### src/rtl/instr_loader_pkg.sv
// Shared types and constants for the byte-stream instruction loader.
package instr_loader_pkg;

  localparam int unsigned WORD_LEN      = 16;
  localparam int unsigned ADDR_LEN      = 16;
  localparam int unsigned MEM_CELL_SIZE = 8;
  localparam int unsigned CNT_LEN       = 17;
  localparam int unsigned HDR_LEN       = 5;

  localparam logic [MEM_CELL_SIZE-1:0] SYNC_BYTE = 8'hA5;

  typedef enum logic [2:0] {
    IDLE,
    ADDR_HI,
    ADDR_LO,
    CNT_HI,
    CNT_LO,
    DATA,
    CSUM,
    FINISH
  } state_t;

endpackage

### src/rtl/instr_loader_csum.sv
// Running XOR of the data bytes of one frame; cleared at frame start.
module instr_loader_csum
  import instr_loader_pkg::*;
(
  input  logic                     clk,
  input  logic                     rst,
  input  logic                     clr,
  input  logic                     en,
  input  logic [MEM_CELL_SIZE-1:0] data,
  output logic [MEM_CELL_SIZE-1:0] csum
);

  always_ff @(posedge clk) begin
    if (rst || clr) begin
      csum <= '0;
    end else if (en) begin
      csum <= csum ^ data;
    end
  end

endmodule

### src/rtl/instr_loader.sv
// Framed byte-stream loader writing instructions into byte-wide memory cells.
// Optional trailing XOR checksum enabled by defining INSTR_LOADER_CSUM_EN.
module instr_loader
  import instr_loader_pkg::*;
(
  input  logic                     clk,
  input  logic                     rst,
  input  logic [MEM_CELL_SIZE-1:0] in_data,
  input  logic                     in_valid,
  output logic                     in_ready,
  output logic                     mem_we,
  output logic [ADDR_LEN-1:0]      mem_addr,
  output logic [MEM_CELL_SIZE-1:0] mem_wdata,
  output logic                     cpu_hold,
  output logic                     done,
  output logic                     err
);

`ifdef INSTR_LOADER_CSUM_EN
  localparam state_t POST_DATA = CSUM;
`else
  localparam state_t POST_DATA = FINISH;
`endif

  state_t                     state, state_n;
  logic [ADDR_LEN-1:0]        addr, addr_n;
  logic [CNT_LEN-1:0]         rem, rem_n;
  logic [MEM_CELL_SIZE-1:0]   cnt_hi, cnt_hi_n;
  logic                       we_n, ready_n, hold_n, done_n;
  logic [ADDR_LEN-1:0]        waddr_n;
  logic [MEM_CELL_SIZE-1:0]   wdata_n;
  logic                       fire_c;
  logic [2*MEM_CELL_SIZE-1:0] count_c;

  assign fire_c  = in_valid && in_ready;
  assign count_c = {cnt_hi, in_data};

`ifdef INSTR_LOADER_CSUM_EN
  logic                     csum_clr_c, csum_en_c, err_n;
  logic [MEM_CELL_SIZE-1:0] csum_c;

  instr_loader_csum u_csum (
    .clk  (clk),
    .rst  (rst),
    .clr  (csum_clr_c),
    .en   (csum_en_c),
    .data (in_data),
    .csum (csum_c)
  );
`endif

  // Next-state and next-output logic
  always_comb begin
    state_n  = state;
    addr_n   = addr;
    rem_n    = rem;
    cnt_hi_n = cnt_hi;
    we_n     = 1'b0;
    waddr_n  = mem_addr;
    wdata_n  = mem_wdata;
`ifdef INSTR_LOADER_CSUM_EN
    csum_clr_c = 1'b0;
    csum_en_c  = 1'b0;
    err_n      = 1'b0;
`endif
    case (state)
      IDLE: begin
        if (fire_c && in_data == SYNC_BYTE) begin
          state_n = ADDR_HI;
`ifdef INSTR_LOADER_CSUM_EN
          csum_clr_c = 1'b1;
`endif
        end
      end
      ADDR_HI: begin
        if (fire_c) begin
          addr_n  = {in_data, addr[MEM_CELL_SIZE-1:0]};
          state_n = ADDR_LO;
        end
      end
      ADDR_LO: begin
        if (fire_c) begin
          addr_n  = {addr[ADDR_LEN-1:MEM_CELL_SIZE], in_data};
          state_n = CNT_HI;
        end
      end
      CNT_HI: begin
        if (fire_c) begin
          cnt_hi_n = in_data;
          state_n  = CNT_LO;
        end
      end
      CNT_LO: begin
        if (fire_c) begin
          rem_n   = CNT_LEN'(count_c) << 1;
          state_n = (count_c == '0) ? POST_DATA : DATA;
        end
      end
      DATA: begin
        if (fire_c) begin
          we_n    = 1'b1;
          waddr_n = addr;
          wdata_n = in_data;
          addr_n  = addr + ADDR_LEN'(1);
          rem_n   = rem - CNT_LEN'(1);
`ifdef INSTR_LOADER_CSUM_EN
          csum_en_c = 1'b1;
`endif
          if (rem == CNT_LEN'(1)) state_n = POST_DATA;
        end
      end
`ifdef INSTR_LOADER_CSUM_EN
      CSUM: begin
        if (fire_c) begin
          err_n   = (in_data != csum_c);
          state_n = FINISH;
        end
      end
`endif
      FINISH:  state_n = IDLE;
      default: state_n = IDLE;
    endcase
    ready_n = (state_n != FINISH);
    hold_n  = (state_n != IDLE);
    done_n  = (state_n == FINISH);
  end

  always_ff @(posedge clk) begin
    if (rst) begin
      state     <= IDLE;
      addr      <= '0;
      rem       <= '0;
      cnt_hi    <= '0;
      in_ready  <= 1'b0;
      mem_we    <= 1'b0;
      mem_addr  <= '0;
      mem_wdata <= '0;
      cpu_hold  <= 1'b0;
      done      <= 1'b0;
    end else begin
      state     <= state_n;
      addr      <= addr_n;
      rem       <= rem_n;
      cnt_hi    <= cnt_hi_n;
      in_ready  <= ready_n;
      mem_we    <= we_n;
      mem_addr  <= waddr_n;
      mem_wdata <= wdata_n;
      cpu_hold  <= hold_n;
      done      <= done_n;
    end
  end

`ifdef INSTR_LOADER_CSUM_EN
  always_ff @(posedge clk) begin
    if (rst) err <= 1'b0;
    else     err <= err_n;
  end
`else
  assign err = 1'b0;
`endif

endmodule

### config.mk
export PLATFORM = asap7
export DESIGN_NAME = instr_loader
export DESIGN_NICKNAME = d
export VERILOG_FILES = /design/src/rtl/instr_loader_pkg.sv /design/src/rtl/instr_loader_csum.sv /design/src/rtl/instr_loader.sv
export SDC_FILE = /design/constraint.sdc
export NUM_CORES = 1
export LEC_CHECK = 0
export ABC_CLOCK_PERIOD_IN_PS = 405
export BUFFER_PORTS_ARGS = -buffer_cell BUFx2_ASAP7_75t_R
export CORE_MARGIN = 1.5
export CORE_UTILIZATION = 35
export CORNER = WC
export DETAILED_ROUTE_END_ITERATION = 7
export PLACE_DENSITY = 0.52
export REMOVE_ABC_BUFFERS = 1
export SYNTH_ARGS = -nofsm -noshare
export SYNTH_HDL_FRONTEND = slang
export SYNTH_HIERARCHICAL = 1
export SYNTH_MINIMUM_KEEP_SIZE = 0
export SYNTH_SLANG_ARGS = --single-unit
### constraint.sdc
# times in ps, capacitances in fF
create_clock -name clk -period 405 [get_ports clk]
set_clock_uncertainty 10 [all_clocks]
set_input_delay 20.25 -clock clk [delete_from_list [all_inputs] [get_ports clk]]
set_output_delay 20.25 -clock clk [all_outputs]
set_load 0.5 [all_outputs]
* Word-level counts from Yosys, hierarchy flattened *
Cells that the tools add are included.

word-level totals
  flip-flop bits (word level) = 72
  output and inout bits = 29

cells by class
  muxes and demuxes = 17
  bitwise gates (word level) = 3
  reductions and logical operators = 14
  add/sub/neg operators = 2
  equality and inequality tests = 13

operators by type and width
  kind                   count
  $pmux 16 s3            1
  $mux 17                2
  $pmux 17 s2            1
  $mux 16                2
  $mux 3                 7
  $pmux 3 s6             1
  $eq 17x1->1 const B    1
  $sub 17x1->17 const B  1
  $add 16x1->16 const B  1
  $logic_not 16->1       1
  $eq 3x3->1 const B     3
  $eq 8x8->1 const B     1
  $mux 8                 1
  $ne 2x2->1 const B     4
  $reduce_and 4->1       2
  $eq 3x2->1 const B     2
  $reduce_bool 2->1      3
  $reduce_and 2->1       2
  $eq 3x1->1 const B     1
  $logic_not 3->1        1
  $ne 3x3->1 const B     1
  $not 1->1              3
  $reduce_and 3->1       1
  $reduce_bool 3->1      1
  4 further kinds        5

* Depth between registers and ports, before layout *
Gate-level depths: netlist (run 1).

  depth in word-level cells = 5
  depth in mapped cells = 8

* Worst setup path after synthesis (run 1) *
No wires, ideal clock.

  kind = reg2reg
  from = reg addr[2]
  to = reg addr[13]
  clock period less this slack = 456.1 ps
  data required time = 387.1 ps
  slack = -51.1 ps
  cell stages (with the launch flop) = 8
  arrival = 438.1 ps
  cell sequence = DFFHQNx1 -> OR5x1 -> BUFx6f -> OR4x1 -> XNOR2x1 -> AO221x1 -> OA211x2 -> BUFx6f

between the ends
  longest elaborated chain between the ends = 3

RTL lines
  item                      RTL line             source
  start: declaration        instr_loader.sv:26   logic [ADDR_LEN-1:0] addr, addr_n;
  start signal: assignment  instr_loader.sv:142  addr <= addr_n;
  $add 16x1->16             instr_loader.sv:104  addr_n = addr + ADDR_LEN'(1);
  $mux 16                   instr_loader.sv:100  if (fire_c) begin
  $pmux 16 s3               instr_loader.sv:66   case (state)

Every way passes these cells. The select of a mux whose other input is x is not followed.
A chain may end at the register's enable or synchronous reset.

* Worst setup path after layout (run 1) *
  from = reg addr[4]
  to = reg addr[13]

Same word-level chain as after synthesis.

==> impl_metrics.csv, run 1 <==
group,metric,value,unit
sta,layout_worst_path_cycle_share,101,%
floorplanning,core_region_area,164,µm²
synth,syn_avg_cell_area,0.120,µm²
worst_setup_path,cp.required,488,ps
routing,m4WireLength,117,µm
floorplanning,rows,47,
floorplanning,floorplan.initialDensity,35.9,%
min_path,holdCritPathClass,"in2reg",
finish,final_core_utilization,41.2,%
sta,postLayoutSetupSlackWorst,-3.03,ps
worst_setup_path,max_stage_delay,94,ps
synth,yosys_most_used_dff,"DFFHQNx1",
sta,unrepaired_setup_endpoints_after_global_routing,"true",
power_and_ir_drop,vdd_drop_max,1.58,mV
power_and_ir_drop,p_comb_share,4.3,%
routing,wl_m2,549,µm
global_route,wire_length_of_the_first_global_routing_pass,2160,µm
place,place_congestion,0.542,
global_route,grt_start_max_net_pins,26,
sta,finalMaxSlewViolations,0,
sta,min_clock_period_post_route,408,ps
run_status,failed_checks,"negative setup slack",
synth,synthesized_instance_count,491,
global_route,vias_in_the_first_global_route,4149,
finish,final_layout_size_suffix_gt1_share,39.9,%
synth,synth_top_cell_by_area,"DFFHQNx1",
routing,drc,0,
floorplanning,fp.dieW,16.0,µm
place,detailed_place_hpwl,1010,µm
synth,ys_warn_count,32,
clocking,clk_pin_slew_worst_paths,39,ps
place,dp_cells,615,
global_route,grt-ovfl-total,0,
finish,diodes,0,
worst_setup_path,critical_path.endpoint_type,"flop",
power_and_ir_drop,sw_frac_of_total,23.1,%
worst_setup_path,crit_type,"reg2reg",
synth,synth_area,58.8,µm²
flow_run,drv.max_cap_violation_count,0,
finish,finish.net_count,556,
clocking,cts_max_path_buffers,2,
finish,flow.area_growth_from_synthesis,14.6,%
routing,wl_m3,667,µm
synth,dominant_combinational_cell_family_by_area_after_synthesis,"compound AO/OA/AOI/OAI gates",
worst_setup_path,cell_chain_critical_path,"OR5x1 > OR4x1 > XNOR2x1 > AO221x1 > OA211x2",
finish,post_layout_nonfiller_instances,643,
clocking,tritoncts,"done",
synth,synth-adder-area-share,0,%
routing,vias_per_cell,7.05,
synth,synth.distinct_cells,34,
clocking,cts_made_buffers,9,
floorplanning,num_io_pins,40,
routing,dr_total_vias,4536,
worst_setup_path,cp-start-kind,"flop",
synth,synth_compound_gate_area_share,29.0,%
floorplanning,die_height,16.0,µm
power_and_ir_drop,share_clk_of_total_power,41.1,%
run_status,result_of_the_run,"complete, but fails checks",
routing,drt-initial-drc-count,117,
place,port_buffers,38,
sta,setup_viol,2,
sta,hold_violation_total_from_the_final_report,0,
sta,timing.slew.headroom,65.8,%
synth,post_synth_top_area_share,35.7,%
routing,wl_per_cell,2.14,µm
routing,topRoutingLayerUsed,"M5",
synth,synth.top_cells.by_area,"DFFHQNx1, BUFx2, OA211x2, AO21x1, NAND2x1",
sta,hold_slack,4.67,ps
synth,yosysMostFrequentCell,"DFFHQNx1",
power_and_ir_drop,seq_power_share,54.6,%
power_and_ir_drop,p_int,0.000231,W
power_and_ir_drop,p_sw,0.0000699,W
synth,synth.yosys.seq_area_share,35.7,%
routing,drt.antenna.violating_nets,0,
sta,worst-slew-pin-transition,110,ps
synth,yosys_register_bits,72,
worst_setup_path,cp.arrival,491,ps
worst_setup_path,cp_max_fo,4,
floorplanning,dieArea,255,µm²
synth,synth_async_sr_flop_share,0,%
sta,max_freq,2.45,GHz
power_and_ir_drop,total_power,0.000302,W
power_and_ir_drop,power.density_cell_area,4480,nW/µm²
synth,synth_xor_xnor_area_share,0.570,%
clocking,cts.root.buffer_cell,"BUFx4",
worst_setup_path,slowest_stage,"OR5x1",
routing,drt_first_pass_iters,4,
power_and_ir_drop,p_leak,999,nW
synth,synth_simple_gate_area_share,20.2,%
routing,total_wirelength_of_the_detailed_routed_design,1370,µm
clocking,clk_sinks,72,
clocking,ctsHtreeMaxLevel,3,
global_route,total_routing_usage_reported_by_global_routing,6.57,%
clocking,insertion_delay,96,ps
synth,synth_common_cells,"DFFHQNx1, BUFx2, INVx1",
-- cells by family (layout without fill, tap and decap cells) --
kind of cell	after synthesis	after routing
buf+inv	138	195
flops	72	72
xor+xnor	2	2
simple gates	129	129
other cells	1	1
compound gates	149	150
-- flip-flops by register name (all words and copies together) (netlist names) --
register / flops
mem_wdata: 8
done: 1
rem: 17
addr: 16
cnt_hi: 8
in_ready: 1
mem_addr: 16
mem_we: 1
state: 3
cpu_hold: 1
-- per-stage QoR --
step,worst slack [ps],setup TNS (ps),area [µm²]
2_1_floorplan,-184,-7952,53.2
6_report,-3.03,-4.41,67.4
3_5_place_dp,-2.34,-3.36,64.4
5_1_grt,-12.5,-60.6,67.4
3_3_place_gp,0.563,0,64.4
4_1_cts,-5.66,-9.87,67.1
-- placed cells by master, fill, tap and decap left out, drive strengths merged --
cell,n
BUF,126
DFFHQN,72
INV,69
OA211,40
AO21,36
NAND2,35
AND2,20
OA21,17
OR3,16
AND3,15
AO32,14
AND4,13
AOI21,13
OR4,11
NOR2,9
OAI21,8
AOI221,6
AO221,6
OR2,5
AO22,4
OAI22,3
NAND3,2
AOI211,2
OR5,2
XNOR2,2
AND5,1
AOI22,1
TIELO,1
-- routing by layer --
metal | vias to the layer above | global-route usage, %
M5 | 0 | 1.70
M7 | - | 0
M2 | 2485 | 14.9
M4 | 42 | 2.39
M6 | 0 | 0
M3 | 225 | 13.0
M1 | 1784 | -
-- worst paths after layout --
path / depth (start not counted) / to / startpoint / slack, ps
worst max-delay path: 5 / addr[13] / addr[4] / -3
worst min-delay path: 4 / rem[5] / rst / 5
worst max register to register: 5 / addr[13] / addr[4] / -3
worst min register to register: 1 / rem[11] / rem[11] / 88
-- power groups by stage --
stage	clock network [W]	logic, W	registers (W)
after floorplan	0	0.00000462	0.000172
after global placement	0	0.0000121	0.000172
after detailed placement	0	0.0000121	0.000172
after CTS	0.000126	0.0000132	0.000165
after global routing	0.000131	0.0000139	0.000165
final	0.000124	0.0000131	0.000165
-- final cells by class --
type	instances	area [µm²]
Clock buffer	11	1.56
Clock inverter	4	0.292
Fill cell	844	96.3
Inverter	65	2.86
Multi-Input combinational cell	281	29.6
Sequential cell	72	21.0
Tap cell	94	2.74
Tie cell	1	0.0437
Timing Repair Buffer	115	9.37
-- worst max-delay path, delay by kind of cell (launching register included) --
family          cells  cell delay [ps]
simple gates        2              176
compound gates      2               95
flops               1               85
xor+xnor            1               39
-- repair_timing --
action,4_1_cts,5_1_grt
gates cloned,0,1
hold buffers,7,0
setup buffers,3,2
resized for setup,3,5
pin swaps,9,10
endpoints found under the setup margin,10,19
hold endpoints to repair,29,0
(Power assumes the default switching activity.)
==> inputs of run 2 (changes only) <==
SETUP_SLACK_MARGIN = 5.0   (was default)
SKIP_LAST_GASP = 1   (was default)
==> impl_metrics.csv, run 2 (synthesized netlist as in run 1, its figures left out) <==
group,metric,value,unit
run_status,result_of_the_run,"complete, but fails checks",
run_status,failed_checks,"negative setup slack",
worst_setup_path,cp.required,488,ps
finish,flow.area_growth_from_synthesis,14.6,%
finish,max_flop_register,"rem",
worst_setup_path,crit-reg2reg-launch,"addr[4]",
place,port_buffers,38,
global_route,groute.layer.m3.usage,13.0,%
routing,total_wirelength_of_the_detailed_routed_design,1380,µm
worst_setup_path,timing.reg2reg.setup_slack,-3,ps
routing,wl_per_cell,2.15,µm
floorplanning,floorplan.initialDensity,35.9,%
sta,finalMaxSlewViolations,0,
sta,layout_worst_path_cycle_share,101,%
floorplanning,dieArea,255,µm²
worst_setup_path,cp-start-kind,"flop",
sta,postLayoutSetupSlackWorst,-2.78,ps
routing,vias_per_cell,7.10,
min_path,holdCritPathClass,"in2reg",
global_route,globalRoute.busiestLayer,"M2",
finish,commonest_non_fill_non_tap_cell_in_the_layout,"BUFx2",
flow_run,drv.max_cap_violation_count,0,
sta,timing.slew.headroom,64.7,%
sta,worst-slew-pin-transition,113,ps
finish,final_core_utilization,41.2,%
min_path,worstHoldEndpoint,"rem[5]",
place,postPlaceCellArea,64.4,µm²
worst_setup_path,crit_type,"reg2reg",
global_route,global_route.usage.m4,2.39,%
sta,tns,-3.99,ps
worst_setup_path,worst-r2r-cell-count,5,
routing,drc,0,
place,place_congestion,0.542,
sta,hold_violation_total_from_the_final_report,0,
floorplanning,die_height,16.0,µm
global_route,total_routing_usage_reported_by_global_routing,6.57,%
min_path,worstHoldStart,"rst",
clocking,cts.root.buffer_cell,"BUFx4",
global_route,grt_start_max_net_pins,26,
clocking,insertion_delay,96,ps
min_path,whs_path_depth,4,
sta,min_clock_period_post_route,408,ps
global_route,groute.layer.m2.usage,14.9,%
worst_setup_path,timing.rr.end,"addr[13]",
global_route,wire_length_of_the_first_global_routing_pass,2160,µm
clocking,cts_made_buffers,9,
power_and_ir_drop,total_power,0.000302,W
routing,drt_first_pass_iters,4,
sta,max_freq,2.45,GHz
clocking,clk_sinks,72,
finish,final_layout_size_suffix_gt1_share,40.1,%
finish,finish.net_count,556,
power_and_ir_drop,p_leak,1000,nW
clocking,tritoncts,"done",
worst_setup_path,cp_max_fo,4,
clocking,cts_max_path_buffers,2,
global_route,grt-ovfl-total,0,
place,detailed_place_hpwl,1010,µm
routing,dr_total_vias,4566,
power_and_ir_drop,vdd_drop_max,1.58,mV
power_and_ir_drop,power.density_cell_area,4470,nW/µm²
worst_setup_path,critical_path.endpoint_type,"flop",
floorplanning,core_region_area,164,µm²
finish,fillers,846,
clocking,ctsHtreeMaxLevel,3,
finish,diodes,0,
routing,drt.antenna.violating_nets,0,
floorplanning,num_io_pins,40,
routing,drt-initial-drc-count,100,
finish,layout_top_registers,"rem (17), addr (16), mem_addr (16)",
global_route,vias_in_the_first_global_route,4149,
finish,largest_reg_flops,17,
worst_setup_path,cp.arrival,490,ps
finish,layout_common_cells,"BUFx2, DFFHQNx1, INVx1",
sta,unrepaired_setup_endpoints_after_global_routing,"true",
finish,final_design_area_no_fill,67.5,µm²
floorplanning,fp.dieW,16.0,µm
floorplanning,rows,47,
clocking,clk_pin_slew_worst_paths,39,ps
sta,setup_viol,2,
run 2: cell count changes in the layout (fill, tap and decap cells not counted):
cell    change
AND4x1      -1
AND4x2      +1
run 2: worst max-delay path: stages, from the launching register on:
cell and delay [ps]:
DFFHQNx1 85, OR5x1 94, OR4x1 81, XNOR2x1 39, AO221x1 43, OA211x2 53
run 2: final cells by class:
class,count,area (µm²),share of cell area (%)
tap,94,2.74,4.06
inverter,65,2.86,4.24
clock inverter,4,0.292,0.432
clock buffer,11,1.56,2.31
sequential,72,21.0,31.1
multi-input combinational,281,29.6,43.9
timing repair buffer,115,9.37,13.9
tie,1,0.0437,0.0648
run 2: worst max-delay path by stage:
stage,startpoint,to,cells past startpoint
after floorplan,state[0],addr[13],5
after global placement,state[1],rem[1],7
after detailed placement,addr[4],addr[12],5
after CTS,addr[0],addr[13],5
after global routing,addr[4],addr[10],5
final,addr[4],addr[13],5
run 2: layer usage:
layer,wire (µm),vias up
M1,-,1784
M2,548,2505
M3,678,232
M4,115,45
M5,39,0
M6,0,0
M7,0,-
run 2: metrics by stage:
step | cells | setup slack, ps | hold slack, ps
detailed placement | 615 | -2.34 | 86.7
finish | 643 | -2.78 | 3.48
floorplan | 418 | -184 | 1.57
global placement | 615 | 0.563 | 86.8
CTS | 640 | -5.58 | 0.317
global route | 643 | -12.5 | 0.0647
run 2: timing repair:
action | in CTS | in global routing
setup endpoints to repair | 14 | 27
hold buffers | 7 | 0
hold endpoints to repair | 29 | 0
resized for setup | 3 | 6
cloned | 0 | 1
setup buffers | 3 | 2
pin swaps | 10 | 9
run 2: where the power goes:
group,switching [W],total (W),internal [W]
clock,0.0000618,0.000124,0.0000619
combinational,0.00000759,0.0000131,0.00000472
sequential,0.000000140,0.000165,0.000165
total,0.0000695,0.000302,0.000231
